$ cat src/rtl/key_filter_if.sv
// Key bus between the board-facing key pins and the key_filter outputs.
interface key_filter_if #(
    parameter int unsigned KEY_W = 2
);
    logic [KEY_W-1:0] key;
    logic [KEY_W-1:0] key_level;
    logic [KEY_W-1:0] key_press;
    logic [KEY_W-1:0] key_long;

    modport master (output key, input key_level, input key_press, input key_long);
    modport slave  (input key, output key_level, output key_press, output key_long);
endinterface

$ cat src/rtl/key_filter.sv
// Per-key synchroniser, debouncer and short/long press classifier for active-low keys.
// Optional macro KEY_LONG_EN compiles in long-press detection; undefined ties key_long to 0.
module key_filter #(
    parameter int unsigned CNT_MAX  = 1_000_000,
    parameter int unsigned LONG_MAX = 50_000_000,
    parameter int unsigned KEY_W    = 2
) (
    input  logic        sys_clk,
    input  logic        sys_rst,
    key_filter_if.slave kif
);
    localparam int unsigned DEB_W = $clog2(CNT_MAX + 1);

    typedef enum logic [1:0] {
        IDLE,
        DEB_DOWN,
        HELD,
        DEB_UP
    } state_e;

    // Counter compares below assume at least two debounce samples and a non-zero hold time.
    if (CNT_MAX < 2 || LONG_MAX < 1) begin : g_bad_param
        $error("key_filter: CNT_MAX must be >= 2 and LONG_MAX >= 1");
    end

    for (genvar g = 0; g < int'(KEY_W); g++) begin : g_key
        logic             sync1_q;
        logic             sync2_q;
        state_e           state_q;
        logic [DEB_W-1:0] deb_cnt_q;
        logic             level_q;
        logic             press_q;
        logic             long_q;
        logic             deb_last;
        logic             release_press;

        assign deb_last = (deb_cnt_q == DEB_W'(CNT_MAX - 1));

`ifdef KEY_LONG_EN
        localparam int unsigned HOLD_W = $clog2(LONG_MAX + 1);

        logic [HOLD_W-1:0] hold_cnt_q;
        logic              long_flag_q;
        logic              long_hit;

        // A long event firing on the release edge itself still suppresses the short press.
        assign long_hit      = (hold_cnt_q == HOLD_W'(LONG_MAX - 1)) && !long_flag_q;
        assign release_press = !(long_flag_q || long_hit);
`else
        assign release_press = 1'b1;
`endif

        always_ff @(posedge sys_clk) begin
            if (sys_rst) begin
                sync1_q     <= 1'b1;
                sync2_q     <= 1'b1;
                state_q     <= IDLE;
                deb_cnt_q   <= '0;
                level_q     <= 1'b0;
                press_q     <= 1'b0;
                long_q      <= 1'b0;
`ifdef KEY_LONG_EN
                hold_cnt_q  <= '0;
                long_flag_q <= 1'b0;
`endif
            end else begin
                sync1_q <= kif.key[g];
                sync2_q <= sync1_q;
                press_q <= 1'b0;
                long_q  <= 1'b0;

`ifdef KEY_LONG_EN
                // Hold time keeps running through the release debounce window.
                if (state_q == HELD || state_q == DEB_UP) begin
                    if (hold_cnt_q != HOLD_W'(LONG_MAX)) begin
                        hold_cnt_q <= hold_cnt_q + HOLD_W'(1);
                    end
                    if (long_hit) begin
                        long_q      <= 1'b1;
                        long_flag_q <= 1'b1;
                    end
                end
`endif

                case (state_q)
                    IDLE: begin
                        if (!sync2_q) begin
                            state_q   <= DEB_DOWN;
                            deb_cnt_q <= DEB_W'(1);
                        end
                    end
                    DEB_DOWN: begin
                        if (sync2_q) begin
                            state_q   <= IDLE;
                            deb_cnt_q <= '0;
                        end else if (deb_last) begin
                            state_q     <= HELD;
                            deb_cnt_q   <= '0;
                            level_q     <= 1'b1;
`ifdef KEY_LONG_EN
                            hold_cnt_q  <= '0;
                            long_flag_q <= 1'b0;
`endif
                        end else begin
                            deb_cnt_q <= deb_cnt_q + DEB_W'(1);
                        end
                    end
                    HELD: begin
                        if (sync2_q) begin
                            state_q   <= DEB_UP;
                            deb_cnt_q <= DEB_W'(1);
                        end
                    end
                    DEB_UP: begin
                        if (!sync2_q) begin
                            state_q   <= HELD;
                            deb_cnt_q <= '0;
                        end else if (deb_last) begin
                            state_q   <= IDLE;
                            deb_cnt_q <= '0;
                            level_q   <= 1'b0;
                            press_q   <= release_press;
                        end else begin
                            deb_cnt_q <= deb_cnt_q + DEB_W'(1);
                        end
                    end
                    default: state_q <= IDLE;
                endcase
            end
        end

        assign kif.key_level[g] = level_q;
        assign kif.key_press[g] = press_q;
        assign kif.key_long[g]  = long_q;
    end
endmodule

$ cat src/flat_wrapper.sv
// flat-port wrapper written by rule: the top's interface ports become plain ports
module key_filter_flat 
#(
    parameter int unsigned CNT_MAX  = 1_000_000,
    parameter int unsigned LONG_MAX = 50_000_000,
    parameter int unsigned KEY_W    = 2
)
  (sys_clk, sys_rst, kif_key, kif_key_level, kif_key_press, kif_key_long);
  key_filter_if #(.KEY_W(KEY_W)) kif_i ();
  input  logic sys_clk;
  input  logic sys_rst;
  input wire logic [$bits(kif_i.key)-1:0] kif_key;
  output wire logic [$bits(kif_i.key_level)-1:0] kif_key_level;
  output wire logic [$bits(kif_i.key_press)-1:0] kif_key_press;
  output wire logic [$bits(kif_i.key_long)-1:0] kif_key_long;
  assign kif_i.key = kif_key;
  assign kif_key_level = kif_i.key_level;
  assign kif_key_press = kif_i.key_press;
  assign kif_key_long = kif_i.key_long;
  key_filter #(.CNT_MAX(CNT_MAX), .LONG_MAX(LONG_MAX), .KEY_W(KEY_W)) u_core (.sys_clk(sys_clk), .sys_rst(sys_rst), .kif(kif_i));
endmodule
$ cat config.mk
export PLATFORM = ihp-sg13g2
export DESIGN_NAME = key_filter_flat
export DESIGN_NICKNAME = d
export VERILOG_FILES = /design/src/rtl/key_filter_if.sv /design/src/rtl/key_filter.sv /design/src/flat_wrapper.sv
export SDC_FILE = /design/constraint.sdc
export NUM_CORES = 1
export LEC_CHECK = 0
export BUFFER_PORTS_ARGS = -buffer_cell sg13g2_buf_2
export CAP_MARGIN = 20
export CORE_MARGIN = 20
export CORE_UTILIZATION = 55
export DETAILED_ROUTE_END_ITERATION = 16
export PLACE_DENSITY = 0.74
export SYNTH_ARGS = -nofsm -noshare
export SYNTH_HDL_FRONTEND = slang
export SYNTH_SLANG_ARGS = --single-unit
$ cat constraint.sdc
create_clock -name sys_clk -period 2.4 [get_ports sys_clk]
set_input_delay 0.24 -clock sys_clk [delete_from_list [all_inputs] [get_ports sys_clk]]
set_output_delay 0.24 -clock sys_clk [all_outputs]
set_load 0.02 [all_outputs]
==> results of run 1 <==
## path summary, 6_finish.rpt
path              cells past startpoint                             to
setup / recovery                      6  u_core.g_key[0].deb_cnt_q[18]
hold / removal                        2        u_core.g_key[0].sync1_q
setup reg to reg                      6  u_core.g_key[0].deb_cnt_q[18]
hold reg to reg                       1        u_core.g_key[0].sync2_q
## metal layers
metal / global-route usage (%) / vias up / share of wire [%]
Metal1: - / 1303 / -
Metal2: 18.2 / 1105 / 58
Metal3: 8.01 / 87 / 36
Metal4: 0.0490 / 0 / 6.0
Metal5: 0 / - / 0
## worst max-delay path, cell delays in order, from the launching register on
cell	delay (ns)
dfrbpq_1	0.26
nand4_1	0.18
nor3_1	0.32
buf_1	0.21
and2_1	0.17
nand3_1	0.11
a221oi_1	0.18
## final cells by class
class	instances	area [sq um]	share of cell area [%]
sequential	52	2550	43.8
clock buffer	9	131	2.25
clock inverter	4	21.8	0.375
timing repair buffer	24	187	3.21
tie	54	392	6.74
inverter	19	103	1.78
multi-input combinational	244	2430	41.8
## synthesized netlist by cell type, types with 8 or more instances
cell type,number
a21oi_1,23
a22oi_1,9
and2_1,9
buf_1,16
dfrbpq_1,52
inv_1,19
nand2_1,14
nand3_1,21
nand4_1,26
nor2_1,47
nor3_1,12
o21ai_1,20
xnor2_1,8
xor2_1,10
## cells by family after synthesis
kind of cell              count (synthesis)
AOI/OAI and AO/OA                        57
xor gates and xnor gates                 18
buffers and inverters                    38
DFF                                      52
muxes                                     2
other                                     2
and+or+nand+nor                         167
## registers in the layout (all words and copies together), names as in the netlist
register and cells:
u_core.g_key.sync1_q 2, u_core.g_key.state_q 4, u_core.g_key.level_q 2, u_core.g_key.sync2_q 2, u_core.g_key.press_q 2, u_core.g_key.deb_cnt_q 40
## power by group through the flow
stage / Sequential, uW / Combinational, uW / Clock [uW]
2_1_floorplan: 1200 / 56.0 / 0
3_3_place_gp: 1200 / 70.3 / 0
3_5_place_dp: 1200 / 71.8 / 0
4_1_cts: 1180 / 71.9 / 347
5_1_grt: 1180 / 82.8 / 372
6_report: 1180 / 72.8 / 334
## through the flow
step	cell area, sq um	power, uW	setup slack [ns]	util [%]
final	5810	1590	0.818	63.1
after global placement	5660	1270	0.930	61.5
after CTS	5810	1600	0.861	63.1
after detailed placement	5660	1270	0.878	61.5
after global routing	5810	1640	0.728	63.1
after floorplan	5630	1250	1.22	-
==> run metrics, run 1 <==
Synth area leaders dfrbpq_1, nor2_1, nand4_1, a21oi_1, nand3_1; cells after synthesis 336; crit-path max FO 8; final hold slack about 0.16 ns; r2r startpoint u_core.g_key[0].deb_cnt_q[0]; multiplexer share of the synthesized area 0.691%; P&R area growth vs syn 10.6%; Simple-Gate Fraction of Synth Area ~30%; fillers 507; CTS tree built; Final ANT Viol Nets 0; commonest non-fill, non-tap cells in the layout dfrbpq_1, tiehi, nor2_1, nand4_1; Seq pwr share 74.4%; DP HPWL 6280 microns; Avg Cell Area, Syn roughly 16 sq um; DRT Metal2 WL 4820 microns; XOR/XNOR share of the synthesized area 4.97%; Tapcells 0; Critical Path End Type flip-flop; number of port buffers 7; Fin. Hold Viols 0; # diodes 0; fin. max-slew vios 0; Setup TNS 0 ns; Die W 138 microns; CTS max path bufs 2; CTS root buf buf_4; Nets 408; DR pass1 iterations 4; Gate power share 4.6%; Syn Std Cell Area 5250 sq um; # H-tree levels 3; Layout Cells excl Fill 406; Pleak 0.225 uW; Synth Flop Type dfrbpq_1; DR iter-0 viols 189; Metal4 WL 496 microns; final cycle utilization of the critical path 65.9%; worst skew pair latency 0.24 ns; Worst Min Path Start kif_key[0]; net switching share of the total power 15.6%; grt ovf 0; clock-pin transition on the worst setup and hold timing paths 0.05 ns; antenna violations before repair 0; P_int 1340 uW; Max Cap Viol 0; highest clock rate approximately 630 MHz; wire per inst between 20 and 25 microns; clock share of power between 20% and 30%; Boundary Pins 10; # resized after CTS 0; largest family of logic cells by synthesized area simple AND/OR/NAND/NOR gates; crit path launch type flip-flop; WL Metal3 3000 microns; Hold WC Path Type input port to flip-flop; sequential share of the synthesized area between 40% and 50%; min Tclk post-route 1.58 ns; r2r setup slk 0.82 ns; Clock Skew between 0.005 and 0.006 ns; layout cell share with drive strength beyond 1 6.90%; largest net degree at the start of global routing 9; post-synthesis compound-gate area fraction 10.6%; Yosys reg bits 52; WL final 8320 microns; Finish-stage setup viols 0; Unique masters post-synth 35; Max-slew headroom 84.5%; gr usage total 6.23%; vias in the first global route 2378; Initial Util 57.1%; number of buffers created by CTS 9; Worst setup startpoint u_core.g_key[0].deb_cnt_q[0]; post-CTS setup buffers 0; maximum vdd drop 3550 uV; critical path data arrival time roughly 1.7 ns; core area 9210 sq um; Setup CP Type flip-flop to flip-flop; first-pass GRT wire length 13800 microns; die area 19000 sq um; routed vias 2495; clock sink total 52; dominant cell type by area after synthesis dfrbpq_1; routability cong. about 0.48; Die Y 138 microns; number of remaining DRC errors 0; synth warn 1; hold bufs inserted after CTS 0; Yosys top cell area share 48.5%; unrepaired setup endpoints after global routing false; # placed instances ~390; Pwr Density 274 nW/um^2; DR vias/cell 6.15; Required @ worst endpoint roughly 2.5 ns; Least-Margin Pin Slew 0.389 ns; site row count 25; max-fanout violation count 0; status complete, no violations; net switching power figure 249 uW
Power figures use the tool's default switching activity.
==> inputs of run 2 (changes only) <==
- PLACE_DENSITY: 0.74 -> 0.77
- clock period: 2.4 -> 1.41 ns (I/O delays scaled with it)
==> run 2 against run 1 <==
Count of clock-buffer cells in the layout did not move. Die area did not move. Final area up 2.2%. First-iteration DRC count grew 16%. Worst setup slack worse by 0.74 ns. Global-route usage is 0.13 points lower. Worst hold slack lost 0.089 ns. Flip-flop and latch count unchanged. Non-clock buffer count increased by 16. Via count shrank 0.28%.
==> run metrics, run 2 (synthesis gave the netlist of run 1 again) <==
antenna violations before repair 0 (unchanged); hold bufs inserted after CTS 0 (unchanged); grt ovf 0 (unchanged); number of buffers created by CTS 9 (unchanged); Top reg by flops u_core.g_key.deb_cnt_q (unchanged); highest clock rate 750 MHz (was 632 MHz); worst skew pair latency 0.23 ns (was 0.24 ns); design area 5940 sq um (was 5810 sq um); fin util 64.5% (was 63.1%); Setup TNS 0 ns (unchanged); Die Y 138 microns (unchanged); Clock Skew 0.00518 ns (was 0.00529 ns); Setup CP Type flip-flop to flip-flop (unchanged); DR pass1 iterations 4 (unchanged); Tapcells 0 (unchanged); WL final 8100 microns (was 8320 microns); Worst Min Path Start kif_key[0] (unchanged); layout cell share with drive strength beyond 1 7.82% (was 6.90%); Final ANT Viol Nets 0 (unchanged); Initial Util 57.1% (unchanged); Max Cap Viol 0 (unchanged); total chip power 2710 uW (was 1590 uW); core area 9210 sq um (unchanged); DP HPWL 6140 microns (was 6280 microns); max FFs per register 40 (unchanged); Layout Cells excl Fill 422 (was 406); # H-tree levels 3 (unchanged); clock sink total 52 (unchanged); clock-pin transition on the worst setup and hold timing paths 0.05 ns (about the same); critical path data arrival time 1.45 ns (was 1.66 ns); Required @ worst endpoint 1.52 ns (was 2.48 ns); max-fanout violation count 0 (unchanged); registers with the most flip-flops u_core.g_key.deb_cnt_q (40), u_core.g_key.state_q (4) (unchanged); fin. max-slew vios 0 (unchanged); gr usage total 6.10% (was 6.23%); Die W 138 microns (unchanged); # placed instances 404 (was 393); Boundary Pins 10 (unchanged); min Tclk post-route 1.33 ns (was 1.58 ns); status complete, no violations (unchanged); register area 2550 sq um (unchanged); DR vias/cell 5.90 (was 6.15); Finish-stage setup viols 0 (unchanged); die area 19000 sq um (unchanged); Hold WC Path Type input port to flip-flop (unchanged); area occupied by multi-input gates 2430 sq um (unchanged); final cycle utilization of the critical path 94.5% (was 65.9%); Max-slew headroom 87.4% (was 84.5%); vias in the first global route 2377 (was 2378); # diodes 0 (unchanged); number of remaining DRC errors 0 (unchanged); crit path launch type flip-flop (unchanged); CTS max path bufs 2 (unchanged); maximum vdd drop 2600 uV (was 3550 uV); Cell Area, Placed 5740 sq um (was 5660 sq um); commonest non-fill, non-tap cells in the layout dfrbpq_1, tiehi, nor2_1, buf_1, nand4_1 (was dfrbpq_1, tiehi, nor2_1, nand4_1); P&R area growth vs syn 13.0% (was 10.6%); DR iter-0 viols 220 (was 189); Least-Margin Pin Slew 0.315 ns (was 0.389 ns); crit-path max FO 5 (was 8); routed vias 2488 (was 2495); Nets 424 (was 408); CTS tree built (unchanged); unrepaired setup endpoints after global routing false (unchanged); site row count 25 (unchanged); Worst setup startpoint u_core.g_key[1].deb_cnt_q[3] (was u_core.g_key[0].deb_cnt_q[0]); routability cong. 0.484 (was 0.481); fillers 464 (was 507); Fin. Hold Viols 0 (unchanged); first-pass GRT wire length 13700 microns (was 13800 microns); largest net degree at the start of global routing 9 (unchanged); Critical Path End Type flip-flop (unchanged); r2r startpoint u_core.g_key[1].deb_cnt_q[3] (was u_core.g_key[0].deb_cnt_q[0]); wire per inst 19.2 microns (was 20.5 microns); Pwr Density 456 nW/um^2 (was 274 nW/um^2); number of port buffers 7 (unchanged); CTS root buf buf_4 (unchanged); Pleak 0.226 uW (was 0.225 uW)
==> run 2: worst paths after layout <==
check / end / slack, ns / cells after the start
max: u_core.g_key[1].state_q[1] / 0.08 / 6
min: u_core.g_key[0].sync1_q / 0.08 / 2
max reg2reg: u_core.g_key[1].state_q[1] / 0.08 / 6
min reg2reg: u_core.g_key[0].sync2_q / 0.29 / 1
==> run 2: critical path: stages (launching register included) <==
cell	delay (ns)
dfrbpq_1	0.23
nand3_1	0.21
buf_2	0.14
nor4_2	0.20
a21oi_2	0.13
nor2b_1	0.12
mux2_1	0.18
==> run 2: stage by stage <==
stage	setup slack [ns]	hold slack [ns]
after floorplan	0.229	0.246
after global placement	0.113	0.268
after detailed placement	0.0479	0.270
after CTS	0.0389	0.0590
after global routing	0.00106	0.0442
final	0.0775	0.0751
==> run 2: per-layer routing <==
metal	global-route usage (%)	vias to the layer above	wire length (microns)
Metal1	-	1330	-
Metal2	17.6	1098	4770
Metal3	8.03	60	3030
Metal4	0	0	300
Metal5	0	-	0
==> run 2: layout make-up <==
type,instances,share of cell area [%]
inverter,19,1.74
timing repair buffer,40,5.26
multi-input combinational,244,40.9
tie,54,6.60
sequential,52,42.9
clock buffer,9,2.20
clock inverter,4,0.367
==> run 2: repair_timing <==
item | 4_1_cts | 5_1_grt
resized for setup | 0 | 1
setup buffers | 0 | 5
setup endpoints to repair | 0 | 9
==> run 2: where the power goes <==
group	total (uW)	switching, uW	internal [uW]
combinational	129	89.1	39.6
clock	562	318	244
sequential	2010	11.8	2000
total	2710	419	2290
==> inputs of run 3 (changes only) <==
- ABC_AREA: unset -> 1
- PLACE_DENSITY: 0.77 -> 0.78
==> run 3 against run 2 <==
The run now ends with negative setup slack unresolved. Clock power is essentially flat. Global-route usage up 0.41 points. Critical path depth grew 11. Combinational power increased by 21%. Critical endpoint is now u_core.g_key[0].deb_cnt_q[19]. Highest routed layer unchanged.
==> run metrics, run 3 <==
status finished with violations (was complete, no violations); failing checks negative setup slack; top post-synthesis cells by count nand2_1, dfrbpq_1, inv_1 (was dfrbpq_1, nor2_1, nand4_1); number of buffers created by CTS 9 (unchanged); CTS tree built (unchanged); DR pass1 iterations 4 (unchanged); Layout Cells excl Fill 454 (was 422); hold path depth 2 (unchanged); cells after synthesis 331 (was 336); clock sink total 52 (unchanged); Synth Flop Type dfrbpq_1 (unchanged); final cycle utilization of the critical path 112% (was 94.5%); Slowest-stage cell, CP dfrbpq_2 (was dfrbpq_1); Clock Skew 0.00297 ns (was 0.00518 ns); DP HPWL 6030 microns (was 6140 microns); unrepaired setup endpoints after global routing true (was false); Die Y 134 microns (was 138 microns); Yosys top cell area share 52.1% (was 48.5%); fin. max-slew vios 0 (unchanged); sequence of cells on the critical path nand2_2, nor2b_2, nand2_2, nor2_2, nand2_2, nor2_2, nand2_2, nor2_2, nand2_2, nor2_2, nand3_1, nor2_2, nand2_2, nor2_2, nand3_1, nand2_1, nor2b_1 (was nand3_1, buf_2, nor4_2, a21oi_2, nor2b_1, mux2_1); Max stage delay on crit path 0.19 ns (was 0.23 ns); Critical Path End Type flip-flop (unchanged); Max Cap Viol 0 (unchanged); Finish-stage setup viols 10 (was 0); crit-path max FO 4 (was 5); Syn Std Cell Area 4890 sq um (was 5250 sq um); Tapcells 0 (unchanged); Least-Margin Pin Slew 0.201 ns (was 0.315 ns); highest clock rate 631 MHz (was 750 MHz); min Tclk post-route 1.58 ns (was 1.33 ns); WHS Endpoint u_core.g_key[1].sync1_q (was u_core.g_key[0].sync1_q); sequential share of the synthesized area 52.1% (was 48.5%); Required @ worst endpoint 1.53 ns (was 1.52 ns); routability cong. 0.481 (was 0.484); Worst Min Path Start kif_key[1] (was kif_key[0]); Synth area leaders dfrbpq_1, nand2_1, a21oi_1, inv_1, nor2_1 (was dfrbpq_1, nor2_1, nand4_1, a21oi_1, nand3_1); design area 5990 sq um (was 5940 sq um); routed vias 2391 (was 2488); site row count 24 (was 25); CTS root buf buf_4 (unchanged); r2r startpoint u_core.g_key[0].deb_cnt_q[1] (was u_core.g_key[1].deb_cnt_q[3]); Cell Area, Placed 5640 sq um (was 5740 sq um); first-pass GRT wire length 13300 microns (was 13700 microns); final worst slack -0.174 ns (was 0.0775 ns); Pleak 0.181 uW (was 0.226 uW); DR iter-0 viols 160 (was 220); crit path launch type flip-flop (unchanged); Nets 455 (was 424); DP Worst Slack -0.133 ns (was 0.0479 ns); Boundary Pins 10 (unchanged); Avg Cell Area, Syn 14.8 sq um (was 15.6 sq um); vias in the first global route 2427 (was 2377); layout cell share with drive strength beyond 1 16.1% (was 7.82%); Setup CP Type flip-flop to flip-flop (unchanged); grt ovf 0 (unchanged); most common cell after layout, fill and taps aside buf_1; registers with the most flip-flops u_core.g_key.deb_cnt_q (40), u_core.g_key.state_q (4) (unchanged); # H-tree levels 3 (unchanged); Unique masters post-synth 23 (was 35); clock-pin transition on the worst setup and hold timing paths 0.05 ns (about the same); maximum vdd drop 4860 uV (was 2600 uV); Pwr Density 455 nW/um^2 (was 456 nW/um^2); number of port buffers 7 (unchanged); core area 8530 sq um (was 9210 sq um); top-count cell post-synth nand2_1 (was dfrbpq_1); fin util 70.2% (was 64.5%); synth warn 1 (unchanged); Fin. Hold Viols 0 (unchanged); Yosys reg bits 52 (unchanged); die area 18000 sq um (was 19000 sq um); max FFs per register 40 (unchanged); wire per inst 17.5 microns (was 19.2 microns); worst skew pair latency 0.23 ns (about the same); WL final 7950 microns (was 8100 microns); Max-slew headroom 92.0% (was 87.4%); Top reg by flops u_core.g_key.deb_cnt_q (unchanged); max-fanout violation count 0 (unchanged); DR vias/cell 5.27 (was 5.90); final hold slack 0.0654 ns (was 0.0751 ns); critical path data arrival time 1.70 ns (was 1.45 ns); dominant cell type by area after synthesis dfrbpq_1 (unchanged); Final ANT Viol Nets 0 (unchanged); r2r setup slk -0.17 ns (was 0.08 ns); Die W 134 microns (was 138 microns); Initial Util 57.3% (was 57.1%); number of remaining DRC errors 0 (unchanged); antenna violations before repair 0 (unchanged); Hold WC Path Type input port to flip-flop (unchanged); gr usage total 6.51% (was 6.10%); largest net degree at the start of global routing 9 (unchanged); R2R Path End u_core.g_key[0].deb_cnt_q[19] (was u_core.g_key[1].state_q[1]); commonest non-fill, non-tap cells in the layout buf_1, tiehi, dfrbpq_1, inv_1, nand2_1 (was dfrbpq_1, tiehi, nor2_1, buf_1, nand4_1); CTS max path bufs 2 (unchanged); # placed instances 428 (was 404); Reg2Reg Depth 17 (was 6); # diodes 0 (unchanged); hold bufs inserted after CTS 0 (unchanged); P&R area growth vs syn 22.5% (was 13.0%)
==> run 3: cell type report <==
cell class                      count  area (sq um)
Sequential cell                    52          2550
Fill cell                         408          2540
Multi-Input combinational cell    219          2080
Timing Repair Buffer               70           561
Tie cell                           54           392
Inverter                           45           250
Clock buffer                       10           138
Clock inverter                      4          21.8
==> run 3: cell families (layout without fill, tap and decap cells) <==
family / Yosys count / in the layout / synth area share [%]
other: 2 / 54 / 0.297
AOI/OAI and AO/OA: 63 / 63 / 13.0
and+or+nand+nor: 156 / 156 / 27.7
DFF: 52 / 52 / 52.1
buffers and inverters: 58 / 129 / 6.93
==> run 3: critical path, delay by kind of cell (launching register included) <==
family | cells | cell delay [ns]
DFF | 1 | 0.19
and+or+nand+nor | 17 | 1.28
==> run 3: how the worst max path moves through the flow <==
stage / startpoint / cells after the start / end / slack (ns)
after floorplan: u_core.g_key[1].deb_cnt_q[1] / 10 / u_core.g_key[1].deb_cnt_q[17] / -0.20
after global placement: u_core.g_key[0].deb_cnt_q[1] / 17 / u_core.g_key[0].deb_cnt_q[15] / -0.09
after detailed placement: u_core.g_key[0].deb_cnt_q[1] / 17 / u_core.g_key[0].deb_cnt_q[15] / -0.13
after CTS: u_core.g_key[0].deb_cnt_q[1] / 17 / u_core.g_key[0].deb_cnt_q[19] / -0.13
after global routing: u_core.g_key[0].deb_cnt_q[0] / 17 / u_core.g_key[0].deb_cnt_q[19] / -0.31
final: u_core.g_key[0].deb_cnt_q[1] / 17 / u_core.g_key[0].deb_cnt_q[19] / -0.17
==> run 3: timing repair <==
action	in CTS	in global routing
pin swaps	2	5
endpoints found under the setup margin	11	28
gates resized for setup	5	24
setup buffers	8	6
gates cloned	0	0
==> run 3: power by group <==
part | total, uW | switching (uW) | internal, uW
Clock | 561 | 309 | 252
Sequential | 2010 | 8.46 | 2000
Combinational | 156 | 109 | 46.7
==> run 3: stage by stage <==
| step | total power [uW] | TNS [ns] |
|---|---|---|
| global route | 2820 | -2.93 |
| detailed placement | 2180 | -0.786 |
| global placement | 2180 | -0.371 |
| finish | 2730 | -1.04 |
| CTS | 2740 | -0.876 |
| floorplan | 2130 | -1.37 |
==> run 3: per-layer routing <==
metal	track usage (%)	wire [microns]
Metal4	0.0531	179
Metal2	16.6	4290
Metal5	0	0
Metal3	10.2	3470
